### src/rtl/mem_bus_arbiter_pkg.sv
// Shared encodings for the memory bus arbiter: FSM states and transaction owner.
package mem_bus_arbiter_pkg;

  typedef enum logic [1:0] {
    ARB_IDLE = 2'd0,
    ARB_REQ  = 2'd1,
    ARB_WAIT = 2'd2
  } arb_state_e;

  typedef enum logic {
    OWN_IF  = 1'b0,
    OWN_LSU = 1'b1
  } arb_owner_e;

endpackage

### src/rtl/mem_bus_watchdog.sv
// Cycle counter that flags a bus transaction stuck for TIMEOUT cycles.
// Instantiated by mem_bus_arbiter only when ARB_TIMEOUT_EN is defined.
module mem_bus_watchdog #(
  parameter int TIMEOUT = 255
) (
  input  logic clk,
  input  logic rst,
  input  logic run_i,
  output logic expired_o
);

  localparam int CW = $clog2(TIMEOUT + 1);

  logic [CW-1:0] cnt_q, cnt_d;

  // Fires during the TIMEOUT-th busy cycle; the arbiter leaves the busy states then.
  assign expired_o = run_i && (cnt_q == CW'(TIMEOUT - 1));

  always_comb begin
    cnt_d = '0;
    if (run_i && !expired_o) cnt_d = cnt_q + CW'(1);
  end

  always_ff @(posedge clk) begin
    if (rst) cnt_q <= '0;
    else     cnt_q <= cnt_d;
  end

endmodule

### src/rtl/mem_bus_arbiter.sv
// Single-outstanding arbiter sharing the memory bus between fetch (IF) and LSU.
// Optional watchdog timeout enabled by defining ARB_TIMEOUT_EN.
module mem_bus_arbiter
  import mem_bus_arbiter_pkg::*;
#(
  parameter int ADDR_W     = 32,
  parameter int DATA_W     = 32,
  parameter int STARVE_MAX = 4,
  parameter int TIMEOUT    = 255
) (
  input  logic                clk,
  input  logic                rst,
  input  logic                if_req,
  input  logic [ADDR_W-1:0]   if_addr,
  input  logic                if_kill,
  output logic                if_gnt,
  output logic                if_rvalid,
  output logic [DATA_W-1:0]   if_rdata,
  output logic                if_err,
  input  logic                lsu_req,
  input  logic                lsu_we,
  input  logic [ADDR_W-1:0]   lsu_addr,
  input  logic [DATA_W-1:0]   lsu_wdata,
  input  logic [DATA_W/8-1:0] lsu_wstrb,
  output logic                lsu_gnt,
  output logic                lsu_rvalid,
  output logic [DATA_W-1:0]   lsu_rdata,
  output logic                lsu_err,
  output logic                mem_stall,
  output logic                bus_req,
  output logic                bus_we,
  output logic [ADDR_W-1:0]   bus_addr,
  output logic [DATA_W-1:0]   bus_wdata,
  output logic [DATA_W/8-1:0] bus_wstrb,
  input  logic                bus_gnt,
  input  logic                bus_rvalid,
  input  logic [DATA_W-1:0]   bus_rdata
);

  localparam int STRB_W = DATA_W / 8;
  localparam int SC_W   = $clog2(STARVE_MAX + 1);

  arb_state_e          state_q, state_d;
  arb_owner_e          owner_q, owner_d;
  logic                killed_q, killed_d;
  logic [SC_W-1:0]     starve_q, starve_d;
  logic                bus_we_q, bus_we_d;
  logic [ADDR_W-1:0]   bus_addr_q, bus_addr_d;
  logic [DATA_W-1:0]   bus_wdata_q, bus_wdata_d;
  logic [STRB_W-1:0]   bus_wstrb_q, bus_wstrb_d;

  logic idle, busy, force_if, lsu_win, if_win;
  logic rsp_ok, timeout, resp, resp_err;

  assign idle     = (state_q == ARB_IDLE);
  assign busy     = !idle;
  assign force_if = if_req && (starve_q == SC_W'(STARVE_MAX));
  assign lsu_win  = idle && lsu_req && !force_if;
  assign if_win   = idle && !lsu_win && if_req && !if_kill;

`ifdef ARB_TIMEOUT_EN
  mem_bus_watchdog #(
    .TIMEOUT (TIMEOUT)
  ) u_watchdog (
    .clk       (clk),
    .rst       (rst),
    .run_i     (busy),
    .expired_o (timeout)
  );
`else
  logic unused_timeout_cfg;
  assign unused_timeout_cfg = busy && (TIMEOUT != 0);
  assign timeout = 1'b0;
`endif

  // A real bus response takes precedence over a watchdog expiry in the same cycle.
  assign rsp_ok   = (state_q == ARB_WAIT) && bus_rvalid;
  assign resp     = rsp_ok || timeout;
  assign resp_err = timeout && !rsp_ok;

  assign if_gnt     = if_win;
  assign lsu_gnt    = lsu_win;
  assign bus_req    = (state_q == ARB_REQ) && !timeout;
  assign if_rvalid  = resp && (owner_q == OWN_IF) && !(killed_q || if_kill);
  assign lsu_rvalid = resp && (owner_q == OWN_LSU);
  assign if_rdata   = resp_err ? '0 : bus_rdata;
  assign lsu_rdata  = resp_err ? '0 : bus_rdata;
  assign mem_stall  = lsu_req && !lsu_rvalid;

`ifdef ARB_TIMEOUT_EN
  assign if_err  = if_rvalid && resp_err;
  assign lsu_err = lsu_rvalid && resp_err;
`else
  assign if_err  = 1'b0;
  assign lsu_err = 1'b0;
`endif

  assign bus_we    = bus_we_q;
  assign bus_addr  = bus_addr_q;
  assign bus_wdata = bus_wdata_q;
  assign bus_wstrb = bus_wstrb_q;

  always_comb begin
    state_d     = state_q;
    owner_d     = owner_q;
    killed_d    = killed_q;
    starve_d    = starve_q;
    bus_we_d    = bus_we_q;
    bus_addr_d  = bus_addr_q;
    bus_wdata_d = bus_wdata_q;
    bus_wstrb_d = bus_wstrb_q;

    if (!if_req)
      starve_d = '0;
    else if (lsu_win && (starve_q != SC_W'(STARVE_MAX)))
      starve_d = starve_q + SC_W'(1);
    else if (if_win)
      starve_d = '0;

    case (state_q)
      ARB_IDLE: begin
        if (lsu_win) begin
          state_d     = ARB_REQ;
          owner_d     = OWN_LSU;
          bus_we_d    = lsu_we;
          bus_addr_d  = lsu_addr;
          bus_wdata_d = lsu_wdata;
          bus_wstrb_d = lsu_wstrb;
        end else if (if_win) begin
          state_d     = ARB_REQ;
          owner_d     = OWN_IF;
          bus_we_d    = 1'b0;
          bus_addr_d  = if_addr;
          bus_wdata_d = '0;
          bus_wstrb_d = '0;
        end
      end
      ARB_REQ: begin
        if (owner_q == OWN_IF && if_kill) killed_d = 1'b1;
        if (timeout)      state_d = ARB_IDLE;
        else if (bus_gnt) state_d = ARB_WAIT;
      end
      ARB_WAIT: begin
        if (owner_q == OWN_IF && if_kill) killed_d = 1'b1;
        if (bus_rvalid || timeout) state_d = ARB_IDLE;
      end
      default: state_d = ARB_IDLE;
    endcase

    if (state_d == ARB_IDLE) killed_d = 1'b0;
  end

  always_ff @(posedge clk) begin
    if (rst) begin
      state_q     <= ARB_IDLE;
      owner_q     <= OWN_IF;
      killed_q    <= 1'b0;
      starve_q    <= '0;
      bus_we_q    <= 1'b0;
      bus_addr_q  <= '0;
      bus_wdata_q <= '0;
      bus_wstrb_q <= '0;
    end else begin
      state_q     <= state_d;
      owner_q     <= owner_d;
      killed_q    <= killed_d;
      starve_q    <= starve_d;
      bus_we_q    <= bus_we_d;
      bus_addr_q  <= bus_addr_d;
      bus_wdata_q <= bus_wdata_d;
      bus_wstrb_q <= bus_wstrb_d;
    end
  end

endmodule

### config.mk
export PLATFORM = asap7
export DESIGN_NAME = mem_bus_arbiter
export DESIGN_NICKNAME = d
export VERILOG_FILES = /design/src/rtl/mem_bus_arbiter_pkg.sv /design/src/rtl/mem_bus_watchdog.sv /design/src/rtl/mem_bus_arbiter.sv
export SDC_FILE = /design/constraint.sdc
export NUM_CORES = 1
export LEC_CHECK = 0
export ABC_AREA = 1
export BUFFER_PORTS_ARGS = -buffer_cell BUFx2_ASAP7_75t_R
export CAP_MARGIN = 40
export CORE_MARGIN = 2
export CORE_UTILIZATION = 49
export CORNER = BC
export DETAILED_ROUTE_END_ITERATION = 12
export PLACE_DENSITY = 0.92
export REMOVE_ABC_BUFFERS = 1
export SKIP_CTS_REPAIR_TIMING = 1
export SYNTH_ARGS = -nofsm -noshare
export SYNTH_HDL_FRONTEND = slang
export SYNTH_SLANG_ARGS = --single-unit
### constraint.sdc
# times in ps, capacitances in fF
create_clock -name clk -period 240 [get_ports clk]
set_clock_uncertainty 20 [all_clocks]
set_input_delay 0 -clock clk [delete_from_list [all_inputs] [get_ports clk]]
set_output_delay 0 -clock clk [all_outputs]
set_load 2 [all_outputs]
Word-level counts from Yosys, hierarchy flattened:

Index checks and enable logic that the tools add are counted.

* bits of input ports: 140
* word-level logic and storage cells: 59
* bits in registers: 76

* add/subtract/negate cells: 1
* bitwise operators: 2
* mux-type cells: 16
* equal/unequal tests: 4
* reductions and logical operators: 28

Operators with widths (number)
* $mux W32: 4
* $logic_and A1 B1 Y1: 13
* $mux W2: 4
* $mux W4: 2
* $mux W3: 2
* $pmux W2 S3: 1
* $reduce_or A2 Y1: 3
* $logic_not A1 Y1: 5
* $logic_not A2 Y1: 2
* $reduce_and A2 Y1: 2
* $reduce_bool A2 Y1: 2
* $add A3 B1 Y3 const B: 1
* $eq A3 B3 Y1 const B: 1
* $mux W1: 3
* $ne A3 B3 Y1 const B: 1
* $eq A2 B1 Y1 const B: 1
* $eq A2 B2 Y1 const B: 1
* $not A1 Y1: 2
* $logic_or A1 B1 Y1: 1

Logic depth before layout (Yosys ltp):

Gate-level depths: netlist (run 1).

* depth in word-level cells: 13
* mapped depth: 8

Least setup slack after synthesis (run 1):

OpenSTA, ideal clock, no wires.

* path type: register to register
* start point: register state_q[1]
* end point: register bus_addr_q[10] (netlist: bus_addr[10])
* data arrival time: 162.0 ps
* cell stages (with the launch flop): 8
* setup slack: 46.4 ps
* setup time: 11.6 ps
* data required time: 208.4 ps
* path through: DFFHQNx1 > NAND2x2 > NOR2x1 > OAI21x1 > BUFx2 > OAI21x1 > NAND2x1 > AOI21x1

* longest elaborated chain between the ends: 9
* elaborated cells between the ends (all ways): 10
* those cells by class: mux (1); reduce/logical (9)

Ends and longest elaborated chain
* start, declared: line mem_bus_arbiter.sv:43 `arb_state_e state_q, state_d;`
* start signal, assigned: line mem_bus_arbiter.sv:164 `state_q <= state_d;`
* $logic_not A2 Y1 *: line mem_bus_arbiter.sv:55, mem_bus_arbiter.sv:120
* $logic_and A1 B1 Y1 (2 in series): line mem_bus_arbiter.sv:58 `assign lsu_win = idle && lsu_req && !force_if;`
* $logic_not A1 Y1: line mem_bus_arbiter.sv:59 `assign if_win = idle && !lsu_win && if_req && !if_kill;`
* $logic_and A1 B1 Y1 (3 in series): line mem_bus_arbiter.sv:59
* $reduce_bool A2 Y1 (no source line)
* $reduce_and A2 Y1 (no source line)
* end signal, assigned: line mem_bus_arbiter.sv:169 `bus_addr_q <= bus_addr_d;`
* end, declared: line mem_bus_arbiter.sv:48 `logic [ADDR_W-1:0] bus_addr_q, bus_addr_d;`

Mark *: on every way between the ends. The rest lies on a longest branch, timed or not.
A chain may end at the register's enable or synchronous reset.

Worst setup path in the final report (run 1):

* start point: register state_q[1]
* end point: register bus_we_q (netlist: bus_we)

* longest elaborated chain between the ends: 9
* elaborated cells between the ends (all ways): 10
* those cells by class: mux (1); reduce/logical (9)

Ends and longest elaborated chain
* $logic_not A2 Y1 *: line mem_bus_arbiter.sv:55, mem_bus_arbiter.sv:120
* $logic_and A1 B1 Y1 (2 in series): line mem_bus_arbiter.sv:58
* $logic_not A1 Y1: line mem_bus_arbiter.sv:59
* $logic_and A1 B1 Y1 (3 in series): line mem_bus_arbiter.sv:59
* $reduce_bool A2 Y1 (no source line)
* $reduce_and A2 Y1 (no source line)
* end signal, assigned: line mem_bus_arbiter.sv:168 `bus_we_q <= bus_we_d;`
* end, declared: line mem_bus_arbiter.sv:47 `logic bus_we_q, bus_we_d;`

Marked as above.

==> results_tabular.tex, run 1 <==
\begin{tabular}{lr}
\hline
Metric & Value \\
\hline
\multicolumn{2}{l}{\textbf{Setup path}} \\
Worst endpoint data arrival time & 266 ps \\
Required @ worst endpoint & between 200 and 300 ps \\
Register-to-Register Setup Slack & -0.2 ps \\
Sort of element at the end of the critical path & flop \\
FF-to-FF Start & state\_q[1] \\
CP peak stage delay & $\sim$53 ps \\
Start point of the critical path & state\_q[1] \\
Cell occurring most often along the worst timing path & NAND2x2 \\
Largest fanout of any net on the critical path & 51 \\
Critical Path Source Type & flop \\
Worst-case reg-to-reg path depth & 7 \\
Capture point of the worst reg-to-reg path & bus\_we \\
Critical path class & flop to flop \\
Crit path cell chain & NAND2x2 -> NOR2x1 -> NAND2x2 -> BUFx24 -> NAND3x1 -> AOI21x1 -> BUFx2 \\
Critical Path Slowest Stage Cell & DFFHQNx2 \\
\multicolumn{2}{l}{\textbf{Floorplanning}} \\
Die outline height & around 16 um \\
Starting density of the core & approximately half \\
Num rows & 44 \\
Die outline width & between 15 and 20 um \\
Core Area & between 100 and 150 um2 \\
I/O Pins & between 200 and 300 \\
Area of the die & 264 um2 \\
\multicolumn{2}{l}{\textbf{Finish}} \\
Layout area overhead & 35.7\% \\
Most frequent standard cell in the layout excluding fill and tap cells & BUFx2 \\
Net total in the final layout & approximately 1100 \\
Register area & between 20 and 25 um2 \\
Fraction of final layout cells with drive strength greater than 1 & $\sim$44\% \\
Highest-count cells in the layout ignoring fill and taps & BUFx2 (357), INVx1 (150), NAND2x1 (106), AOI21x1 (73), DFFHQNx1 (72) \\
Multi-input logic area & $\sim$36 um2 \\
Diode count & 0 \\
Final Non-Filler Cells & between 1000 and 1500 \\
Total of fill cells in the finished design & 610 \\
\multicolumn{2}{l}{\textbf{Timing}} \\
Worst Hold Slack & -42.6 ps \\
Transition time of the tightest slew-check pin & between 100 and 150 ps \\
Final Critical Period & $\sim$240 ps \\
Setup Viol. Count Final & 1 \\
Fin. Hold Viols & 139 \\
Number of max-slew violations in the final report & 0 \\
Final Cycle Share & 100\% \\
Slew Limit Headroom & between 50 and 60\% \\
Maximum frequency from static timing analysis & between 4000 and 5000 MHz \\
Setup WS post-layout & -0.232 ps \\
\multicolumn{2}{l}{\textbf{Synthesis}} \\
Yosys cell types & 23 \\
Count of yosys warnings during synthesis & 1 \\
Largest area contributor in the synthesized netlist & DFFHQNx1 \\
Main area contributors after synthesis & DFFHQNx1 (30\%), NAND3x1 (16\%), NAND2x1 (13\%) \\
Area fraction of the dominant cell type after synthesis & a little under a third \\
Synthesized area divided by synthesized cell count & 0.114 um2 \\
Post-synthesis cell count & approximately 640 \\
Mapped Area & approximately 73 um2 \\
Sequential element share of the synthesized area & between 30\% and 40\% \\
Number of synthesized register bits & 76 \\
\multicolumn{2}{l}{\textbf{Route}} \\
Count of routing violations after the opening detailed-route iteration & between 100 and 150 \\
Count of TritonRoute iterations in the first routing pass & 4 \\
Count of nets left with antenna violations after detail routing & 0 \\
Via density per instance & around 6 \\
Routed WL & roughly 2300 um \\
Total via count in the routed design & approximately 6400 \\
Wire per inst & around 2.3 um \\
Drc violations & 0 \\
\multicolumn{2}{l}{\textbf{Placed design}} \\
Sum of net half-perimeters after detailed placement & approximately 1600 um \\
Number of buffers added on ports & 182 \\
Worst setup slack before clock tree synthesis & between 20 and 30 ps \\
Final weighted congestion in routability-driven placement & 0.566 \\
Total instance count after detailed placement & $\sim$830 \\
\multicolumn{2}{l}{\textbf{Flow run}} \\
Max\_cap viols & 0 \\
\multicolumn{2}{l}{\textbf{Global route}} \\
Remaining global-route overflow & 0 \\
Vias in the first global route & 5153 \\
Total routing usage reported by global routing & roughly 8.6\% \\
Pin count of the biggest net entering global routing & 52 \\
First-pass GRT wire length & around 2800 um \\
\multicolumn{2}{l}{\textbf{Worst hold path}} \\
HP Start & if\_addr[26] \\
Kind of path behind the tightest hold check & primary input to flop \\
Hold-critical path endpoint & bus\_addr[26] \\
Count of cells along the worst hold path & 5 \\
\multicolumn{2}{l}{\textbf{Status}} \\
Outcome & complete, but fails checks \\
Violated checks & negative hold slack, negative setup slack \\
\multicolumn{2}{l}{\textbf{Clock network}} \\
Clock Latency Late Sink & 47 ps \\
Maximum number of buffers from clock root to sink & 2 \\
CTS sink cnt & 76 \\
TritonCTS clock tree & built \\
Clock tree root buffer cell & BUFx4 \\
TritonCTS Buffers & 9 \\
H-Tree Level Count & 3 \\
Clock transition time at the flip-flop clock pins of the worst setup and hold paths & 17 ps \\
\multicolumn{2}{l}{\textbf{Pwr}} \\
Maximum ir drop on the vdd rail & roughly 4.2 mV \\
Total power of the final layout & around 1.4 mW \\
Power density normalized to cell area & about 14000 nW/um2 \\
Static Leak & 61.4 nW \\
\hline
\end{tabular}
cell type report:
cell class / count / share of cell area [%]
Sequential cell: 76 / 22.3
Inverter: 150 / 6.59
Tap cell: 88 / 2.58
Timing Repair Buffer: 386 / 30.6
Clock buffer: 14 / 1.49
Tie cell: 2 / 0.0879
Multi-Input combinational cell: 311 / 36.3
Clock inverter: 1 / 0.0732
state kept, by name, summed over array words and instances (netlist names):
signal / cells
bus_wstrb: 4
state_q: 2
bus_we: 1
starve_q: 3
killed_q: 1
bus_wdata: 32
bus_addr: 32
owner_q: 1
critical path: cells and delay by family, from the launching register on:
kind                   cells  cell delay, ps
AOI/OAI and AO/OA          1              12
buffers and inverters      2              41
DFF                        1              53
and+or+nand+nor            4              74
synthesized netlist by cell type, drive strengths merged:
cell and number:
AND3 2, AND5 1, AO21 2, AO22 1
AOI21 73, AOI211 1, BUF 104, DFFHQN 76
INV 150, NAND2 109, NAND3 71, NOR2 11
NOR3 1, OA21 1, OA211 1, OAI21 36
OR2 1, TIELO 1
report_power, final:
part	internal, mW	switching (mW)
clock network	0.145	0.165
logic	0.232	0.293
registers	0.532	0.0145
total	0.909	0.472
cells by family after synthesis:
family / count (synthesis) / synth area share (%)
buffers and inverters: 254 / 20.6
other: 1 / 0.0596
DFF: 76 / 30.2
AOI/OAI and AO/OA: 115 / 18.3
and+or+nand+nor: 196 / 30.8
layer usage:
layer	GRT usage [%]	wire, um
M5	3.89	195
M7	0	0
M2	14.6	631
M4	7.50	353
M3	13.6	1040
M6	5.63	129
per-stage QoR:
stage | hold WS (ps) | utilization [%] | setup TNS, ps | instance area, um2
2_1_floorplan | -25.3 | - | -21504 | 64.8
3_3_place_gp | -19.9 | 58.5 | 0 | 84.4
3_5_place_dp | -19.9 | 58.5 | 0 | 84.4
4_1_cts | -54.2 | 59.5 | -22.0 | 85.9
5_1_grt | -44.0 | 69.0 | -2.99 | 99.5
6_report | -42.6 | 69.0 | -0.232 | 99.5
worst max-delay path by stage:
stage / slack [ps] / depth (start not counted) / endpoint
floorplan: -334 / 5 / owner_q
global placement: 30 / 8 / bus_addr[30]
detailed placement: 27 / 8 / bus_addr[30]
CTS: -18 / 6 / if_gnt
global route: -2 / 5 / lsu_gnt
finish: -0.2 / 7 / bus_we
Note: power is estimated with default switching activity, not from simulation.
==> run 2: changes to the inputs <==
Settings changed: PLACE_DENSITY 0.92 to 0.84.
==> run 2 against run 1 <==
The flow finishes with violations (negative hold slack); largest cell class unchanged; critical path depth grew 3; maximum frequency grew 1.9%; sequential power about the same; power decreased by 3.7%.
==> results_tabular.tex, run 2 (synthesized netlist as in run 1, its figures left out) <==
\begin{tabular}{lr}
\hline
Metric & Value \\
\hline
\multicolumn{2}{l}{\textbf{Status}} \\
Outcome & complete, but fails checks \\
Violated checks & negative hold slack \\
\multicolumn{2}{l}{\textbf{Finish}} \\
Final Non-Filler Cells & 1037 (+0.88\%) \\
Highest-count cells in the layout ignoring fill and taps & BUFx2 (356), INVx1 (150), NAND2x1 (106), AOI21x1 (73), DFFHQNx1 (72) \\
Diode count & 0 (unchanged) \\
Fraction of final layout cells with drive strength greater than 1 & 44.5\% (+0.53 points) \\
Net total in the final layout & 1089 (+1.2\%) \\
Layout area overhead & 35.1\% \\
Most frequent standard cell in the layout excluding fill and tap cells & BUFx2 \\
Post-layout utilization of the core & 68.7\% (-0.27 points) \\
\multicolumn{2}{l}{\textbf{Global route}} \\
Remaining global-route overflow & 0 (unchanged) \\
Vias in the first global route & 5102 (-0.99\%) \\
First-pass GRT wire length & 2800 um (+0.61\%) \\
Total routing usage reported by global routing & 8.68\% (+0.13 points) \\
Pin count of the biggest net entering global routing & 23 (-56\%) \\
\multicolumn{2}{l}{\textbf{Pwr}} \\
Maximum ir drop on the vdd rail & 3.85 mV (-8.6\%) \\
Total power of the final layout & 1.33 mW (-3.7\%) \\
Power density normalized to cell area & 13400 nW/um2 (-3.3\%) \\
Static Leak & 60.6 nW (-1.4\%) \\
\multicolumn{2}{l}{\textbf{Timing}} \\
Slew Limit Headroom & 71.7\% (+13 points) \\
Worst Hold Slack & -42.5 ps (+0.123 ps) \\
Setup WS post-layout & 4.14 ps (+4.37 ps) \\
Number of max-slew violations in the final report & 0 (unchanged) \\
Final Critical Period & 236 ps (-4.37 ps) \\
Setup Viol. Count Final & 0 (-1) \\
Final Cycle Share & 98.3\% (-1.8 points) \\
Maximum frequency from static timing analysis & 4240 MHz (+1.9\%) \\
TNS Setup & 0 ps (+0.232 ps) \\
Fin. Hold Viols & 139 (unchanged) \\
Transition time of the tightest slew-check pin & 90.6 ps (-41.1 ps) \\
\multicolumn{2}{l}{\textbf{Placed design}} \\
Number of buffers added on ports & 182 (unchanged) \\
Sum of net half-perimeters after detailed placement & 1610 um (+2.6\%) \\
Final weighted congestion in routability-driven placement & 0.548 (-3.3\%) \\
Worst setup slack before clock tree synthesis & 23.4 ps (-3.11 ps) \\
Total instance count after detailed placement & 839 (+0.96\%) \\
\multicolumn{2}{l}{\textbf{Floorplanning}} \\
Starting density of the core & 50.8\% (unchanged) \\
Area of the die & 264 um2 (unchanged) \\
Num rows & 44 (unchanged) \\
Die outline width & 16.2 um (unchanged) \\
Die outline height & 16.2 um (unchanged) \\
I/O Pins & 281 (unchanged) \\
Core Area & 144 um2 (unchanged) \\
\multicolumn{2}{l}{\textbf{Clock network}} \\
Clock transition time at the flip-flop clock pins of the worst setup and hold paths & 17 ps (about the same) \\
H-Tree Level Count & 3 (unchanged) \\
TritonCTS Buffers & 9 (unchanged) \\
TritonCTS clock tree & built \\
Maximum number of buffers from clock root to sink & 2 (unchanged) \\
Clock Latency Late Sink & 47 ps (about the same) \\
CTS sink cnt & 76 (unchanged) \\
Clock tree root buffer cell & BUFx4 \\
\multicolumn{2}{l}{\textbf{Route}} \\
Wire per inst & 2.23 um (-2.1\%) \\
Via density per instance & 6.11 (-1.3\%) \\
Count of nets left with antenna violations after detail routing & 0 (unchanged) \\
Routed WL & 2320 um (-1.2\%) \\
Total via count in the routed design & 6331 (-0.39\%) \\
Drc violations & 0 (unchanged) \\
Count of routing violations after the opening detailed-route iteration & 82 (-21\%) \\
Count of TritonRoute iterations in the first routing pass & 4 (unchanged) \\
\multicolumn{2}{l}{\textbf{Setup path}} \\
Cell family with the largest share of critical-path delay & buffers and inverters \\
CP peak stage delay & 49 ps (-3 ps) \\
Critical path class & flop to flop \\
Crit path buffers/inverters & 5 (+3) \\
Critical Path Slowest Stage Cell & DFFHQNx2 \\
Crit path cell chain & BUFx3 -> BUFx3 -> NAND3x1 -> OAI21x1 -> BUFx6f -> BUFx6f -> OAI21x1 -> BUFx2 -> NAND2x1 -> AOI21x1 \\
Required @ worst endpoint & 254 ps (-12 ps) \\
Worst endpoint data arrival time & 250 ps (-16 ps) \\
Critical Path Source Type & flop \\
Largest fanout of any net on the critical path & 14 (-73\%) \\
Sort of element at the end of the critical path & flop \\
\multicolumn{2}{l}{\textbf{Worst hold path}} \\
Kind of path behind the tightest hold check & primary input to flop \\
\multicolumn{2}{l}{\textbf{Flow run}} \\
Max\_cap viols & 0 (unchanged) \\
\hline
\end{tabular}
-- run 2: changes by cell type in the layout (fill, tap and decap cells not counted), sizes merged --
cell,before,now
INV,151,150
BUF,400,410
-- run 2: metrics by stage --
stage	hold slack (ps)	instance area [um2]
floorplan	-25.3	64.8
global placement	-19.9	84.0
detailed placement	-19.9	84.0
CTS	-53.7	85.1
global route	-43.8	99.1
finish	-42.5	99.1
-- run 2: path summary, 6_finish.rpt --
path | to | from | slack (ps) | depth (start not counted)
setup / recovery | bus_addr[21] | starve_q[0] | 4 | 10
hold / removal | bus_addr[0] | if_addr[0] | -42 | 5
setup reg to reg | bus_addr[21] | starve_q[0] | 4 | 10
hold reg to reg | owner_q | owner_q | 25 | 1
-- run 2: tightest hold or removal path: stages --
cell and delay (ps):
BUFx2 10, INVx1 6, OAI21x1 6, NAND2x1 8, AOI21x1 6
-- run 2: report_power, final --
group	internal (mW)	switching, mW	leakage, nW
clock	0.110	0.157	0.859
combinational	0.225	0.291	47.2
sequential	0.532	0.0148	12.5
-- run 2: routing by layer --
metal	GRT usage (%)	wire, um	up-vias
M6	4.84	115	4
M2	15.3	683	3143
M7	0	0	-
M1	-	-	2475
M3	12.5	943	437
M5	4.61	205	74
M4	8.59	370	198
-- run 2: cell type report --
cell class	count	area, um2
inverter	150	6.56
fill	650	45.2
multi-input combinational	311	36.2
sequential	76	22.2
clock buffer	11	1.15
timing repair buffer	399	30.4
tie	2	0.0875
tap	88	2.57
==> run 3: changes to the inputs <==
Settings changed: ABC_CLOCK_PERIOD_IN_PS set to 240, PLACE_DENSITY 0.84 to unset, PLACE_DENSITY_LB_ADDON set to 0.2.
==> run 3 against run 2 <==
The run ends with negative hold slack, negative setup slack unresolved; via count fell by 3.6%; core utilization down 0.17 points; non-clock buffer count shrank 22; flip-flop and latch count unchanged; worst hold slack worse by 1.3 ps; cell count decreased by 1.6%; sequential power about the same; power increased by 9.0%; largest power group unchanged.
==> results_tabular.tex, run 3 (synthesized netlist as in run 1, its figures left out) <==
\begin{tabular}{lr}
\hline
Metric & Value \\
\hline
\multicolumn{2}{l}{\textbf{Clock network}} \\
H-Tree Level Count & 3 (unchanged) \\
TritonCTS Buffers & 9 (unchanged) \\
Clock tree root buffer cell & BUFx4 \\
Clock transition time at the flip-flop clock pins of the worst setup and hold paths & 19 ps (+2 ps) \\
Clock Latency Late Sink & 47 ps (about the same) \\
Maximum number of buffers from clock root to sink & 2 (unchanged) \\
TritonCTS clock tree & built \\
CTS sink cnt & 76 (unchanged) \\
\multicolumn{2}{l}{\textbf{Setup path}} \\
Critical path class & flop to flop \\
Register-to-Register Setup Slack & -8 ps (-12 ps) \\
Start point of the critical path & starve\_q[0] \\
FF-to-FF Start & starve\_q[0] \\
Critical Path Source Type & flop \\
Capture point of the worst reg-to-reg path & bus\_addr[25] \\
Capturing element of the worst setup path & bus\_addr[25] \\
Required @ worst endpoint & 255 ps (about the same) \\
Largest fanout of any net on the critical path & 47 (+33) \\
Worst endpoint data arrival time & 264 ps (+13 ps) \\
Sort of element at the end of the critical path & flop \\
Worst-case reg-to-reg path depth & 7 (-3) \\
\multicolumn{2}{l}{\textbf{Status}} \\
Outcome & complete, but fails checks \\
Violated checks & negative hold slack, negative setup slack \\
\multicolumn{2}{l}{\textbf{Placed design}} \\
Total instance count after detailed placement & 823 (-1.9\%) \\
Sum of net half-perimeters after detailed placement & 1550 um (-3.6\%) \\
Final weighted congestion in routability-driven placement & 0.569 (+3.9\%) \\
Worst setup slack before clock tree synthesis & 23.7 ps (+0.323 ps) \\
Number of buffers added on ports & 182 (unchanged) \\
\multicolumn{2}{l}{\textbf{Timing}} \\
Setup Viol. Count Final & 9 (+9) \\
Maximum frequency from static timing analysis & 4030 MHz (-5.0\%) \\
TNS Setup & -35.7 ps (-35.7 ps) \\
Number of max-slew violations in the final report & 0 (unchanged) \\
Transition time of the tightest slew-check pin & 137 ps (+46.6 ps) \\
Setup WS post-layout & -8.20 ps (-12.3 ps) \\
Slew Limit Headroom & 57.1\% (-15 points) \\
Final Cycle Share & 103\% (+5.1 points) \\
Fin. Hold Viols & 139 (unchanged) \\
Worst Hold Slack & -43.8 ps (-1.29 ps) \\
Final Critical Period & 248 ps (+12.3 ps) \\
\multicolumn{2}{l}{\textbf{Global route}} \\
Total routing usage reported by global routing & 8.85\% (+0.17 points) \\
Vias in the first global route & 5248 (+2.9\%) \\
Remaining global-route overflow & 0 (unchanged) \\
First-pass GRT wire length & 2870 um (+2.6\%) \\
Pin count of the biggest net entering global routing & 50 (+120\%) \\
\multicolumn{2}{l}{\textbf{Finish}} \\
Diode count & 0 (unchanged) \\
Net total in the final layout & 1067 (-2.0\%) \\
Layout area overhead & 34.8\% \\
Highest-count cells in the layout ignoring fill and taps & BUFx2 (353), INVx1 (150), NAND2x1 (106), AOI21x1 (73), DFFHQNx1 (72) \\
Most frequent standard cell in the layout excluding fill and tap cells & BUFx2 \\
Fraction of final layout cells with drive strength greater than 1 & 43.5\% (-1.0 points) \\
Final Non-Filler Cells & 1020 (-1.6\%) \\
\multicolumn{2}{l}{\textbf{Pwr}} \\
Net load switching power & 474 uW (+2.4\%) \\
Combinational fraction of design power & 34.9\% (-3.9 points) \\
Power density normalized to cell area & 14700 nW/um2 (+9.3\%) \\
Cell-internal power & 977 uW (+13\%) \\
Proportion of power drawn by the clock network & 27.5\% (+7.5 points) \\
Sequential power share & 37.6\% (-3.5 points) \\
Maximum ir drop on the vdd rail & 4.39 mV (+14\%) \\
Switching part of the total power & 32.7\% (-2.1 points) \\
Static Leak & 61.0 nW (+0.79\%) \\
\multicolumn{2}{l}{\textbf{Worst hold path}} \\
Kind of path behind the tightest hold check & primary input to flop \\
\multicolumn{2}{l}{\textbf{Route}} \\
Routed length on M3 & 873 um (-7.4\%) \\
M4 routed WL & 330 um (-11\%) \\
Total via count in the routed design & 6104 (-3.6\%) \\
Count of nets left with antenna violations after detail routing & 0 (unchanged) \\
Total routed wire length on the M2 layer & 670 um (-1.9\%) \\
Drc violations & 0 (unchanged) \\
Routed WL & 2190 um (-5.7\%) \\
Wire per inst & 2.14 um (-4.1\%) \\
Count of TritonRoute iterations in the first routing pass & 4 (unchanged) \\
Via density per instance & 5.98 (-2.0\%) \\
Count of routing violations after the opening detailed-route iteration & 216 (+160\%) \\
\multicolumn{2}{l}{\textbf{Floorplanning}} \\
Num rows & 44 (unchanged) \\
Core Area & 144 um2 (unchanged) \\
I/O Pins & 281 (unchanged) \\
Die outline height & 16.2 um (unchanged) \\
Die outline width & 16.2 um (unchanged) \\
Area of the die & 264 um2 (unchanged) \\
Starting density of the core & 50.8\% (unchanged) \\
\multicolumn{2}{l}{\textbf{Flow run}} \\
Max\_cap viols & 0 (unchanged) \\
\hline
\end{tabular}
## run 3: power groups by stage
stage	clock (mW)	combinational [mW]	sequential, mW
3_3_place_gp	0	0.420	0.563
5_1_grt	0.419	0.530	0.546
2_1_floorplan	0	0.362	0.562
3_5_place_dp	0	0.424	0.563
6_report	0.399	0.506	0.545
4_1_cts	0.405	0.426	0.545
## run 3: worst min path at each step
stage	slack [ps]	depth (start not counted)	from	to
floorplan	-25	1	rst	bus_addr[0]
global placement	-20	0	bus_rdata[19]	if_rdata[19]
detailed placement	-20	0	bus_rdata[19]	if_rdata[19]
CTS	-56	3	lsu_wdata[30]	bus_wdata[30]
global route	-45	5	lsu_addr[10]	bus_addr[10]
finish	-44	5	if_addr[23]	bus_addr[23]
## run 3: final cells by class
| class | instances | area, um2 |
|---|---|---|
| clock buffer | 15 | 2.08 |
| clock inverter | 1 | 0.0729 |
| fill | 725 | 45.4 |
| inverter | 150 | 6.56 |
| multi-input combinational | 311 | 36.1 |
| sequential | 76 | 22.2 |
| tap | 88 | 2.57 |
| tie | 2 | 0.0875 |
| timing repair buffer | 377 | 29.2 |
## run 3: stage by stage
step | instance area [um2] | utilization (%) | total power, mW
6_report | 98.9 | 68.5 | 1.45
5_1_grt | 98.9 | 68.5 | 1.50
4_1_cts | 85.1 | 59.0 | 1.38
3_5_place_dp | 83.0 | 57.5 | 0.987
3_3_place_gp | 83.0 | 57.5 | 0.982
2_1_floorplan | 64.8 | - | 0.923
## run 3: critical path, stage by stage, from the launching register on
cell and delay (ps):
DFFHQNx2 54, BUFx3 19, NAND3x1 14, OAI21x1 19, BUFx24 28, OAI21x1 20
NAND2x1 10, AOI21x1 9
## run 3: metal layers
layer  vias to the layer above  global-route usage [%]  part of all wire (%)
M1                        2437                       -                     -
M2                        3033                    14.8                    31
M3                         371                    13.5                    40
M4                         186                    8.27                    15
M5                          69                    4.92                   8.6
M6                           8                    5.21                   5.6
M7                           -                       0                     0
